This run uses the IHP SG13G2 PDK with a modified .lib file. The gates' delay, capacitance and power values were changed, so the results differ from those of the original IHP SG13G2. The other PDK files (.lef, .gds, wire RC) are unchanged.

[src/rtl/reg_write_scoreboard.sv]
// reg_write_scoreboard: per-register outstanding-write counters that stall issue on RAW or counter-full hazards; ports are issue_*, wb_*, kill_* in and stall/issue_accept/busy_vec/pending_total/err_underflow out
module reg_write_scoreboard #(
    parameter int NUM_REGS = 32,
    parameter int CNT_W    = 2,
    parameter int TOT_W    = 7
) (
    input  logic                        clk,
    input  logic                        reset,
    input  logic                        issue_valid,
    input  logic [$clog2(NUM_REGS)-1:0] issue_rs1,
    input  logic [$clog2(NUM_REGS)-1:0] issue_rs2,
    input  logic                        issue_use_rs1,
    input  logic                        issue_use_rs2,
    input  logic [$clog2(NUM_REGS)-1:0] issue_rd,
    input  logic                        issue_reg_write,
    input  logic                        wb_valid,
    input  logic [$clog2(NUM_REGS)-1:0] wb_rd,
    input  logic                        kill_valid,
    input  logic [$clog2(NUM_REGS)-1:0] kill_rd,
    output logic                        stall,
    output logic                        issue_accept,
    output logic [NUM_REGS-1:0]         busy_vec,
    output logic [TOT_W-1:0]            pending_total,
    output logic                        err_underflow
);
    localparam int AW = $clog2(NUM_REGS);
    localparam int XW = CNT_W + 2;
    logic [CNT_W-1:0] cnt [NUM_REGS];
    logic [CNT_W-1:0] nxt [NUM_REGS];
    logic [XW-1:0] cx [NUM_REGS];
    logic [XW-1:0] rx [NUM_REGS];
    logic [NUM_REGS-1:0] under, inc, busy_n;
    logic [TOT_W-1:0] tot_n;
    logic busy1, busy2, full;
    for (genvar i = 0; i < NUM_REGS; i++) begin : g_reg
        assign cx[i] = XW'(cnt[i]);
        assign rx[i] = (i == 0) ? '0 : XW'(wb_valid && wb_rd == AW'(i)) + XW'(kill_valid && kill_rd == AW'(i));
        assign under[i] = rx[i] > cx[i];
        assign inc[i] = issue_accept && issue_reg_write && issue_rd == AW'(i) && i != 0;
        assign nxt[i] = CNT_W'(cx[i] - (under[i] ? cx[i] : rx[i]) + XW'(inc[i]));
    end
    assign busy1 = issue_use_rs1 && issue_rs1 != '0 && cx[issue_rs1] > rx[issue_rs1];
    assign busy2 = issue_use_rs2 && issue_rs2 != '0 && cx[issue_rs2] > rx[issue_rs2];
    assign full = issue_reg_write && issue_rd != '0 && cx[issue_rd] == XW'(2 ** CNT_W - 1) + rx[issue_rd];
    assign stall = issue_valid && (busy1 || busy2 || full);
    assign issue_accept = issue_valid && !stall;
    always_comb begin
        tot_n = '0;
        busy_n = '0;
        for (int k = 0; k < NUM_REGS; k++) begin
            tot_n = tot_n + TOT_W'(nxt[k]);
            busy_n[k] = |nxt[k];
        end
    end
    always_ff @(posedge clk or negedge reset) begin
        if (!reset) begin
            cnt <= '{default: '0};
            busy_vec <= '0;
            pending_total <= '0;
            err_underflow <= 1'b0;
        end else begin
            cnt <= nxt;
            busy_vec <= busy_n;
            pending_total <= tot_n;
            err_underflow <= err_underflow || |under;
        end
    end
endmodule

[config.mk]
export PLATFORM = ihp-sg13g2
export DESIGN_NAME = reg_write_scoreboard
export DESIGN_NICKNAME = d
export VERILOG_FILES = /design/src/rtl/reg_write_scoreboard.sv
export SDC_FILE = /design/constraint.sdc
export NUM_CORES = 1
export LEC_CHECK = 0
export ABC_AREA = 1
export BUFFER_PORTS_ARGS = -buffer_cell sg13g2_buf_2
export CORE_ASPECT_RATIO = 0.9
export CORE_UTILIZATION = 65
export CTS_BUF_LIST = sg13g2_buf_4 sg13g2_buf_8
export DETAILED_ROUTE_END_ITERATION = 7
export LIB_FILES = /design/modified/sg13g2_stdcell_typ_1p20V_25C.lib
export PLACE_DENSITY = 0.81
export SYNTH_ARGS = -nofsm -noshare
export SYNTH_HDL_FRONTEND = slang
export SYNTH_SLANG_ARGS = --single-unit
[constraint.sdc]
create_clock -name clk -period 8.2 [get_ports clk]
set_input_delay 0.82 -clock clk [delete_from_list [all_inputs] [get_ports clk]]
set_output_delay 0.82 -clock clk [all_outputs]
set_load 0.01 [all_outputs]
[ihp-sg13g2_excerpts/config.mk]
# Some lines of ihp-sg13g2/config.mk
# The design's config.mk overrides what is set with ?=.
export DONT_USE_CELLS += \
sg13g2_lgcp_1 \
sg13g2_sighold \
sg13g2_slgcp_1 \
sg13g2_dfrbp_2
export IO_PLACER_V ?= Metal2
export IO_PLACER_H ?= Metal3
export MIN_ROUTING_LAYER    ?= Metal2
export MAX_ROUTING_LAYER    ?= Metal5
[ihp-sg13g2_excerpts/tech.lef]
# Some lines of ihp-sg13g2/lef/sg13g2_tech.lef
LAYER Metal1
  TYPE ROUTING ;
  DIRECTION HORIZONTAL ;
  PITCH 0.42 ;
  WIDTH 0.16 ;
END Metal1
LAYER Metal2
  TYPE ROUTING ;
  DIRECTION VERTICAL ;
  PITCH 0.48 ;
  WIDTH 0.20 ;
END Metal2
LAYER Metal3
  TYPE ROUTING ;
  DIRECTION HORIZONTAL ;
  PITCH 0.42 ;
  WIDTH 0.20 ;
END Metal3
LAYER Metal4
  TYPE ROUTING ;
  DIRECTION VERTICAL ;
  PITCH 0.48 ;
  WIDTH 0.20 ;
END Metal4
LAYER Metal5
  TYPE ROUTING ;
  DIRECTION HORIZONTAL ;
  PITCH 0.42 ;
  WIDTH 0.20 ;
END Metal5
# Some lines of ihp-sg13g2/lef/sg13g2_stdcell.lef
SITE CoreSite
  CLASS CORE ;
  SIZE 0.48 BY 3.78 ;
END CoreSite
[ihp-sg13g2_excerpts/setRC.tcl]
# Some lines of ihp-sg13g2/setRC.tcl
# Resistance in kohm and capacitance in pF, per um of wire. Final timing uses extracted values instead.
set_layer_rc -layer Metal2 -resistance 2.53519E-03 -capacitance 1.69121E-04
set_layer_rc -layer Metal3 -resistance 1.54329E-03 -capacitance 1.82832E-04
set_layer_rc -layer Metal4 -resistance 6.31424E-04 -capacitance 1.66454E-04
set_layer_rc -layer Metal5 -resistance 6.84051E-04 -capacitance 8.57431E-05
set_wire_rc -signal -resistance 2.07259E-03 -capacitance 1.73072E-04
set_wire_rc -clock -resistance 2.48603E-03 -capacitance 1.44812E-04
[ihp-sg13g2_excerpts/modified/cells.lib]
/* Modified .lib (not the original IHP SG13G2 values) */
/* An excerpt, not the whole library; the values are the modified ones that the flow read. It holds,
   for a selection of cell families, the type with the most instances after synthesis. Some cells of
   the worst setup path after layout are included. Some of that path's arcs have their delay table,
   with only the index points near the path's slews and loads. Where several tables fit an arc's
   edges, the slowest sets its delay; tables that set no delay on this path are left out. The other
   tables are samples, cut to their first index points. Everything else is left out. */
/* /design/modified/sg13g2_stdcell_typ_1p20V_25C.lib (modified) */
library (sg13g2_stdcell_typ_1p20V_25C) {
  delay_model : table_lookup;
  capacitive_load_unit (1,pf);
  leakage_power_unit : "1pW";
  time_unit : "1ns";
  voltage_unit : "1V";
  input_threshold_pct_fall : 50;
  input_threshold_pct_rise : 50;
  nom_voltage : 1.2;
  output_threshold_pct_fall : 50;
  output_threshold_pct_rise : 50;
  slew_lower_threshold_pct_fall : 20;
  slew_lower_threshold_pct_rise : 20;
  slew_upper_threshold_pct_fall : 80;
  slew_upper_threshold_pct_rise : 80;
  power_lut_template (POWER_7x7ds1) {
    variable_1 : input_transition_time;
    variable_2 : total_output_net_capacitance;
  }
  lu_table_template (TIMING_DELAY_7x7ds1) {
    variable_1 : input_net_transition;
    variable_2 : total_output_net_capacitance;
  }
  power_lut_template (passive_POWER_7x1ds1) {
    variable_1 : input_transition_time;
  }
  cell (sg13g2_a21oi_1) {
    area : 9.072;
    cell_leakage_power : 112.187;
    pin (Y) {
      direction : "output";
      function : "!((A1*A2)+B1)";
      max_capacitance : 0.3;
      timing () {
        related_pin : "A1";
        timing_sense : negative_unate;
        timing_type : combinational;
        cell_fall (TIMING_DELAY_7x7ds1) {
          index_1 ("0.0966, 0.174, 0.3294");
          index_2 ("0.001, 0.0234");
          values ( \
            "0.065201, 0.167473", \
            "0.082523, 0.202574", \
            "0.106519, 0.258164" \
          );
        }
      }
      internal_power () {
        related_pin : "B1";
        rise_power (POWER_7x7ds1) {
          index_1 ("0.0186, 0.0966");
          index_2 ("0.001, 0.0234, 0.039");
          values ( \
            "0.00194021, 0.00232732, 0.00229161", \
            "0.00188878, 0.00211201, 0.00215356" \
          );
        }
      }
    }
    pin (A1) {
      direction : "input";
      capacitance : 0.00295364;
    }
    pin (A2) {
      direction : "input";
      capacitance : 0.0029885;
    }
    pin (B1) {
      direction : "input";
      capacitance : 0.00282072;
    }
  }
  cell (sg13g2_a22oi_1) {
    area : 10.8486;
    pin (Y) {
      direction : "output";
      function : "!((A1*A2)+(B1*B2))";
      max_capacitance : 0.3;
      timing () {
        related_pin : "A2";
        timing_sense : negative_unate;
        timing_type : combinational;
        when : "(A1 * B1)";
        cell_fall (TIMING_DELAY_7x7ds1) {
          index_1 ("0.0966, 0.174");
          index_2 ("0.001, 0.0234");
          values ( \
            "0.0746425, 0.17165", \
            "0.0941537, 0.202677" \
          );
        }
      }
    }
    pin (A1) {
      direction : "input";
      capacitance : 0.00304154;
    }
    pin (A2) {
      direction : "input";
      capacitance : 0.00303378;
    }
    pin (B1) {
      direction : "input";
      capacitance : 0.00297711;
    }
    pin (B2) {
      direction : "input";
      capacitance : 0.00295508;
    }
  }
  cell (sg13g2_and2_1) {
    area : 9.072;
    cell_leakage_power : 174.765;
    pin (X) {
      direction : "output";
      function : "(A*B)";
      max_capacitance : 0.3;
      timing () {
        related_pin : "A";
        timing_sense : positive_unate;
        timing_type : combinational;
        cell_rise (TIMING_DELAY_7x7ds1) {
          index_1 ("0.0186, 0.0966, 0.174");
          index_2 ("0.001, 0.0234");
          values ( \
            "0.0742532, 0.151292", \
            "0.110306, 0.188434", \
            "0.133964, 0.213018" \
          );
        }
      }
    }
    pin (A) {
      direction : "input";
      capacitance : 0.0031782;
    }
    pin (B) {
      direction : "input";
      capacitance : 0.00317015;
    }
  }
  cell (sg13g2_buf_1) {
    area : 7.2576;
    cell_leakage_power : 84.9441;
    pin (X) {
      direction : "output";
      function : "A";
      max_capacitance : 0.3;
      timing () {
        related_pin : "A";
        timing_sense : positive_unate;
        timing_type : combinational;
        cell_rise (TIMING_DELAY_7x7ds1) {
          index_1 ("0.3294, 0.6408, 1.263");
          index_2 ("0.0234, 0.039, 0.0648");
          values ( \
            "0.275677, 0.334813, 0.432204", \
            "0.338651, 0.397279, 0.494546", \
            "0.428634, 0.487156, 0.583647" \
          );
        }
      }
    }
    pin (A) {
      direction : "input";
      capacitance : 0.0027387;
    }
  }
  cell (sg13g2_dfrbpq_1) {
    area : 48.9888;
    cell_leakage_power : 581.988;
    pin (Q) {
      direction : "output";
      function : "IQ";
      max_capacitance : 0.3;
      timing () {
        related_pin : "CLK";
        timing_sense : non_unate;
        timing_type : rising_edge;
        cell_rise (TIMING_DELAY_7x7ds1) {
          index_1 ("0.0186, 0.0966, 0.174");
          index_2 ("0.001, 0.0234");
          values ( \
            "0.175069, 0.248143", \
            "0.217149, 0.290866", \
            "0.245898, 0.31948" \
          );
        }
      }
    }
    pin (CLK) {
      direction : "input";
      capacitance : 0.0026035;
      internal_power () {
        rise_power (passive_POWER_7x1ds1) {
          index_1 ("0.0186, 0.0966");
          values ( \
            "0.0129248, 0.0124728" \
          );
        }
      }
    }
    pin (D) {
      direction : "input";
      capacitance : 0.00133444;
    }
    pin (RESET_B) {
      direction : "input";
      capacitance : 0.00478146;
    }
    ff (IQ,IQN) {
      clear : "RESET_B'";
      clocked_on : "CLK";
      next_state : "D";
    }
  }
  cell (sg13g2_inv_1) {
    area : 5.4432;
    cell_leakage_power : 49.1425;
    pin (Y) {
      direction : "output";
      function : "!(A)";
      max_capacitance : 0.3;
      timing () {
        related_pin : "A";
        timing_sense : negative_unate;
        timing_type : combinational;
        cell_fall (TIMING_DELAY_7x7ds1) {
          index_1 ("0.0186, 0.0966, 0.174, 0.3294, 0.6408");
          index_2 ("0.001, 0.0234");
          values ( \
            "0.0328083, 0.119045", \
            "0.0654789, 0.194452", \
            "0.0831712, 0.250627", \
            "0.105547, 0.334686", \
            "0.136234, 0.458852" \
          );
        }
      }
    }
    pin (A) {
      direction : "input";
      capacitance : 0.0025807;
    }
  }
  cell (sg13g2_nand2_1) {
    area : 7.2576;
    cell_leakage_power : 66.6214;
    pin (Y) {
      direction : "output";
      function : "!(A*B)";
      max_capacitance : 0.3;
      timing () {
        related_pin : "A";
        timing_sense : negative_unate;
        timing_type : combinational;
        cell_fall (TIMING_DELAY_7x7ds1) {
          index_1 ("0.0186, 0.0966, 0.174");
          index_2 ("0.001, 0.0234");
          values ( \
            "0.0437165, 0.180006", \
            "0.0767502, 0.240119", \
            "0.0953704, 0.291737" \
          );
        }
      }
    }
    pin (A) {
      direction : "input";
      capacitance : 0.00363627;
    }
    pin (B) {
      direction : "input";
      capacitance : 0.00375243;
    }
  }
  cell (sg13g2_nor2_1) {
    area : 7.2576;
    cell_leakage_power : 78.7773;
    pin (Y) {
      direction : "output";
      function : "!(A+B)";
      max_capacitance : 0.3;
      internal_power () {
        related_pin : "B";
        rise_power (POWER_7x7ds1) {
          index_1 ("0.0186, 0.0966");
          index_2 ("0.001, 0.0234");
          values ( \
            "0.00240467, 0.00285444", \
            "0.00231487, 0.00258177" \
          );
        }
      }
    }
    pin (A) {
      direction : "input";
      capacitance : 0.00307109;
    }
    pin (B) {
      direction : "input";
      capacitance : 0.00294825;
    }
  }
  cell (sg13g2_nor2_2) {
    area : 10.8864;
    pin (Y) {
      direction : "output";
      function : "!(A+B)";
      max_capacitance : 0.3;
      timing () {
        related_pin : "B";
        timing_sense : negative_unate;
        timing_type : combinational;
        cell_rise (TIMING_DELAY_7x7ds1) {
          index_1 ("0.0186, 0.0966");
          index_2 ("0.001, 0.0234");
          values ( \
            "0.0375837, 0.120174", \
            "0.0624177, 0.161223" \
          );
        }
      }
    }
    pin (A) {
      direction : "input";
      capacitance : 0.00586135;
    }
    pin (B) {
      direction : "input";
      capacitance : 0.00566036;
    }
  }
  cell (sg13g2_o21ai_1) {
    area : 9.072;
    cell_leakage_power : 111.443;
    pin (Y) {
      direction : "output";
      function : "!((A1+A2)*B1)";
      max_capacitance : 0.3;
      timing () {
        related_pin : "A1";
        timing_sense : negative_unate;
        timing_type : combinational;
        cell_rise (TIMING_DELAY_7x7ds1) {
          index_1 ("0.0186, 0.0966, 0.174");
          index_2 ("0.001, 0.0234");
          values ( \
            "0.0922413, 0.308605", \
            "0.131581, 0.353324", \
            "0.15716, 0.391596" \
          );
        }
      }
    }
    pin (A1) {
      direction : "input";
      capacitance : 0.00323669;
    }
    pin (A2) {
      direction : "input";
      capacitance : 0.00320698;
    }
    pin (B1) {
      direction : "input";
      capacitance : 0.00308124;
    }
  }
  cell (sg13g2_or2_1) {
    area : 9.072;
    cell_leakage_power : 142.47;
    pin (X) {
      direction : "output";
      function : "(A+B)";
      max_capacitance : 0.3;
      timing () {
        related_pin : "A";
        timing_sense : positive_unate;
        timing_type : combinational;
        cell_rise (TIMING_DELAY_7x7ds1) {
          index_1 ("0.0186, 0.0966");
          index_2 ("0.001, 0.0234, 0.039");
          values ( \
            "0.0822954, 0.178618, 0.24203", \
            "0.136554, 0.233641, 0.29713" \
          );
        }
      }
    }
    pin (A) {
      direction : "input";
      capacitance : 0.00259219;
    }
    pin (B) {
      direction : "input";
      capacitance : 0.00241198;
    }
  }
  cell (sg13g2_tielo) {
    area : 7.2576;
    cell_leakage_power : 56.691;
    pin (L_LO) {
      direction : "output";
      function : "0";
    }
  }
  cell (sg13g2_xnor2_1) {
    area : 14.5152;
    cell_leakage_power : 136.337;
    pin (Y) {
      direction : "output";
      function : "!(A^B)";
      max_capacitance : 0.3;
      timing () {
        related_pin : "B";
        timing_sense : positive_unate;
        timing_type : combinational;
        when : "A";
        cell_fall (TIMING_DELAY_7x7ds1) {
          index_1 ("0.0186, 0.0966");
          index_2 ("0.001, 0.0234");
          values ( \
            "0.105032, 0.238257", \
            "0.151779, 0.288527" \
          );
        }
      }
    }
    pin (A) {
      direction : "input";
      capacitance : 0.00528448;
    }
    pin (B) {
      direction : "input";
      capacitance : 0.00478301;
    }
  }
}
# results with the modified .lib
==> Cells and area after synthesis, for the excerpt's cell types <==
{ "synth_cells_by_type": {"columns": ["cell", "n", "area_um2"], "rows": [
  ["a21oi_1", 310, 2812.3],
  ["nor2_1", 310, 2249.9],
  ["nand2_1", 251, 1821.7],
  ["inv_1", 245, 1333.6],
  ["nor2_2", 145, 1578.5],
  ["dfrbpq_1", 101, 4947.9],
  ["o21ai_1", 100, 907.2],
  ["a22oi_1", 97, 1052.3],
  ["xnor2_1", 72, 1045.1],
  ["buf_1", 59, 428.2],
  ["and2_1", 35, 317.5],
  ["or2_1", 2, 18.1],
  ["tielo", 1, 7.3],
  ["types not in the excerpt (24)", 558, 6243.4],
  ["all cells", 2286, 24762.9]
]} }

==> Worst setup path after layout, arc by arc <==
With extracted wires. A load is pins plus wire; the timer also models wire resistance, so a delay can differ from the table's value at that load.
{ "layout_launch": {"kind": "in2reg", "port_arrival_ns": 0.8200} }
{ "layout_arcs": {"columns": ["cell", "arc", "edge_in_out", "input_wire_delay_ns", "in_slew_ns", "fanout", "load_pF", "cell_delay_ns"], "rows": [
  ["buf_2", "A -> X", "rise -> rise", 0.0000, 0.0001, 3, 0.0306, 0.1252],
  ["inv_1", "A -> Y", "rise -> fall", 0.0008, 0.0967, 2, 0.0122, 0.1299],
  ["nor2_1", "B -> Y", "fall -> rise", 0.0002, 0.0955, 5, 0.0219, 0.2332],
  ["inv_1", "A -> Y", "rise -> fall", 0.0003, 0.2402, 4, 0.0200, 0.2570],
  ["nor2_1", "B -> Y", "fall -> rise", 0.0002, 0.2038, 6, 0.0487, 0.4795],
  ["buf_1", "A -> X", "rise -> rise", 0.0003, 0.5018, 3, 0.0244, 0.3138],
  ["a22oi_1", "A2 -> Y", "rise -> fall", 0.0006, 0.1485, 1, 0.0044, 0.1037],
  ["nand3_1", "A -> Y", "fall -> rise", 0.0000, 0.0768, 1, 0.0060, 0.0878],
  ["nor3_1", "C -> Y", "rise -> fall", 0.0001, 0.0899, 1, 0.0045, 0.0682],
  ["nand3_1", "A -> Y", "fall -> rise", 0.0000, 0.0747, 1, 0.0119, 0.1164],
  ["a21oi_1", "A1 -> Y", "rise -> fall", 0.0002, 0.1032, 1, 0.0039, 0.0803],
  ["inv_1", "A -> Y", "fall -> rise", 0.0000, 0.0538, 1, 0.0034, 0.0618],
  ["[21 not listed]", null, null, null, null, null, null, null],
  ["inv_2", "A -> Y", "rise -> fall", 0.0001, 0.1278, 2, 0.0081, 0.0862],
  ["nand2_1", "A -> Y", "fall -> rise", 0.0000, 0.0582, 1, 0.0041, 0.0634],
  ["nor2b_1", "A -> Y", "rise -> fall", 0.0000, 0.0808, 1, 0.0069, 0.0697],
  ["nor2_2", "B -> Y", "fall -> rise", 0.0001, 0.0487, 2, 0.0098, 0.0819],
  ["nand2_1", "A -> Y", "rise -> fall", 0.0001, 0.0749, 2, 0.0104, 0.1331],
  ["nor3_2", "A -> Y", "fall -> rise", 0.0001, 0.1164, 3, 0.0197, 0.2225],
  ["a21oi_2", "A1 -> Y", "rise -> fall", 0.0002, 0.1906, 2, 0.0139, 0.1152],
  ["nor2b_2", "A -> Y", "fall -> rise", 0.0002, 0.0796, 1, 0.0066, 0.0787],
  ["nor2b_2", "A -> Y", "rise -> fall", 0.0001, 0.0665, 2, 0.0144, 0.0642],
  ["nor2b_2", "A -> Y", "fall -> rise", 0.0002, 0.0473, 1, 0.0064, 0.0665],
  ["nor2b_2", "A -> Y", "rise -> fall", 0.0001, 0.0583, 2, 0.0089, 0.0508],
  ["xnor2_1", "B -> Y", "fall -> fall", 0.0000, 0.0382, 1, 0.0027, 0.1268]
]} }
{ "layout_path_end": {"t_arrival_ns": 7.9085, "required_time_ns": 8.4273, "path_slack_ns": 0.5188} }

# results with the modified .lib
==> flow_metrics.tcl <==
set metrics [dict create \
    ys_seq_elements 101 \
    antenna_found_initial 0 \
    clock_path_buffers 2 \
    r2r-start "cnt[40]$_DFF_PN0_" \
    synth_top_area_frac 0.200 \
    synth_nets 2319 \
    die_y_um 220 \
    die_area_um2 53000 \
    coreArea_um2 37300 \
    root_buffer "buf_8" \
    tns_ns 0 \
    cts_hold_buf 0 \
    die_x_um 241 \
    grt_usage 0.166 \
    critPathMaxFanout 8 \
    synth_largest_area_cell "dfrbpq_1" \
    routed_via_density 6.81 \
    rsz0062_at_grt "no" \
    syn_to_final_growth_pct 1.83 \
    setup_viol 0 \
    num_rows 48 \
    violations "fanout limit" \
    syn_area_um2 24800 \
    grt_pass1_vias 15000 \
    synth_cells 2286 \
    slew_viol_final 0 \
    initial_utilization 0.664 \
    finalNetCount 2388 \
    synth_cell_type_count 37 \
    crit_slowest_cell "nor2_1" \
    critPathKind "in -> reg" \
    cp-startpoint "issue_rd[0]" \
    io_pins 75 \
    grt_max_degree 17 \
    stdcell_count 2364 \
    fmax_mhz 130 \
    status "finished, violations left" \
    synthFlopType "dfrbpq_1" \
    dp_slack_ns 0.321 \
    max-cap-violations 0 \
    nWellTaps 0 \
    antenna_left 0 \
    grt_overflow 0 \
    start_kind "input pin" \
    required_ns 8.43 \
    numPortBuffers 73 \
    syn_area_per_cell_um2 10.8 \
    yosysWarnings 1 \
    holdWs_ns 0.457 \
    vias 16100 \
    drcViolationCount 0 \
    numClockSinks 101 \
    worst_pin_slew_ns 0.803 \
    cts_max_level 4 \
    clk_latency_ns 0.37 \
    cts_tree "built" \
    clk_pin_slew_worst_paths_ns 0.06 \
    crit_arrival_ns 7.91 \
    ys_top_cells_by_area "dfrbpq_1 (20%), a21oi_1 (11%), nor2_1 (9.1%)" \
    finalHoldViolCount 0 \
    clock_skew_ns 0.0109 \
    cpMostUsedCell "nor2b_2" \
    dpl.hpwl_um 56900 \
    firstDrtPassIters 5 \
    dp.cells 2335 \
    slew_headroom 0.680 \
    grt_pass1_wl_um 101000 \
    hp-class "reg -> reg" \
    drive_gt1_frac 0.220 \
    min_from "cnt[0]$_DFF_PN0_" \
    wirelength_um 67200 \
    synth_seq_area_share 0.200 \
    diodes 0 \
    drt_iter0_markers 1650 \
    finalCritPeriodShare 0.937 \
    max_stage_delay_ns 0.48 \
    place_congestion 0.649 \
    worst_slack_ns 0.519 \
    end_kind "flip-flop" \
    numCtsBuffers 17 \
    wl_per_cell_um 28.4 \
    fin_crit_ns 7.68 \
    drv_fanout 1 \
]
## worst paths after layout
| check | depth (start not counted) | slack (ns) | to |
|---|---|---|---|
| min reg2reg | 2 | 0.46 | cnt[1]$_DFF_PN0_ |
| max reg2reg | 47 | 1.56 | pending_total[5]$_DFF_PN0_ |
| max | 45 | 0.52 | pending_total[5]$_DFF_PN0_ |
| max in group asynchronous | 6 | 5.93 | busy_vec[7]$_DFF_PN0_ |
| min | 2 | 0.46 | cnt[1]$_DFF_PN0_ |
| min in group asynchronous | 1 | 0.72 | pending_total[6]$_DFF_PN0_ |
## cell usage in the layout, fill, tap and decap left out, types with 15 or more instances in the layout
cell,count
o21ai_1,100
a21oi_2,65
nand3_1,46
nor2_2,145
nor3_1,81
inv_2,70
nand2_2,88
a21oi_1,310
and2_1,35
inv_4,15
buf_8,17
buf_1,95
nor2b_2,15
inv_1,256
xnor2_1,72
a22oi_1,97
buf_2,80
dfrbpq_1,101
nand2_1,251
nor2_1,310
nor3_2,22
nor2b_1,34
nand2b_1,16
## registers in the layout, indices dropped and copies added (netlist names)
name	cells
busy_vec	31
cnt	62
err_underflow	1
pending_total	7
## cell usage after synthesis, types with 10 or more instances
library cell,count
a21oi_1,310
nor2_1,310
nand2_1,251
inv_1,245
nor2_2,145
dfrbpq_1,101
o21ai_1,100
a22oi_1,97
nand2_2,88
nor3_1,81
xnor2_1,72
inv_2,70
a21oi_2,65
buf_1,59
nand3_1,46
buf_2,39
and2_1,35
nor2b_1,34
nor3_2,22
nand2b_1,16
inv_4,15
nor2b_2,15
buf_4,14
xor2_1,10
## metrics by stage
step / instance area (um^2) / utilization
3_3_place_gp: 24700 / 0.664
5_1_grt: 25200 / 0.677
3_5_place_dp: 24700 / 0.664
4_1_cts: 25200 / 0.676
2_1_floorplan: 24800 / -
6_report: 25200 / 0.677
## cells by family (layout without fill, tap and decap cells)
| kind of cell | after synthesis | after routing | synth area share |
|---|---|---|---|
| other | 1 | 1 | 0.000293 |
| buffers and inverters | 455 | 533 | 0.138 |
| xor gates and xnor gates | 82 | 82 | 0.0481 |
| DFF | 101 | 101 | 0.200 |
| and+or+nand+nor | 1066 | 1066 | 0.377 |
| AOI/OAI and AO/OA | 581 | 581 | 0.236 |
## critical path, delay by kind of cell
family	cells	cell delay (ns)
AO/OA/AOI/OAI	5	0.53
XOR/XNOR	5	1.25
AND/OR/NAND/NOR	26	3.68
buffers and inverters	9	1.62
## area by class of cell
| cell class | count | area (um^2) |
|---|---|---|
| multi-input combinational | 1729 | 16400 |
| clock buffer | 17 | 401 |
| timing repair buffer | 175 | 1420 |
| inverter | 330 | 2000 |
| tie | 1 | 7.26 |
| sequential | 101 | 4950 |
| clock inverter | 11 | 59.9 |
| fill | 2084 | 12100 |
## layer usage
layer	track usage	routed length [um]	vias to the layer above
Metal1	-	-	7577
Metal2	0.383	27500	7070
Metal3	0.259	28700	1319
Metal4	0.0255	8880	134
Metal5	0.0117	2060	-
## repair_timing
| action | 4_1_cts | 5_1_grt |
|---|---|---|
| hold endpoints to repair | 0 | 0 |
| gates resized for setup | 0 | 1 |
| setup endpoints to repair | 0 | 2 |
| setup buffers | 0 | 1 |
Power is not shown: default switching activity piles up to over one toggle a cycle in this logic, so the estimate is an artifact.
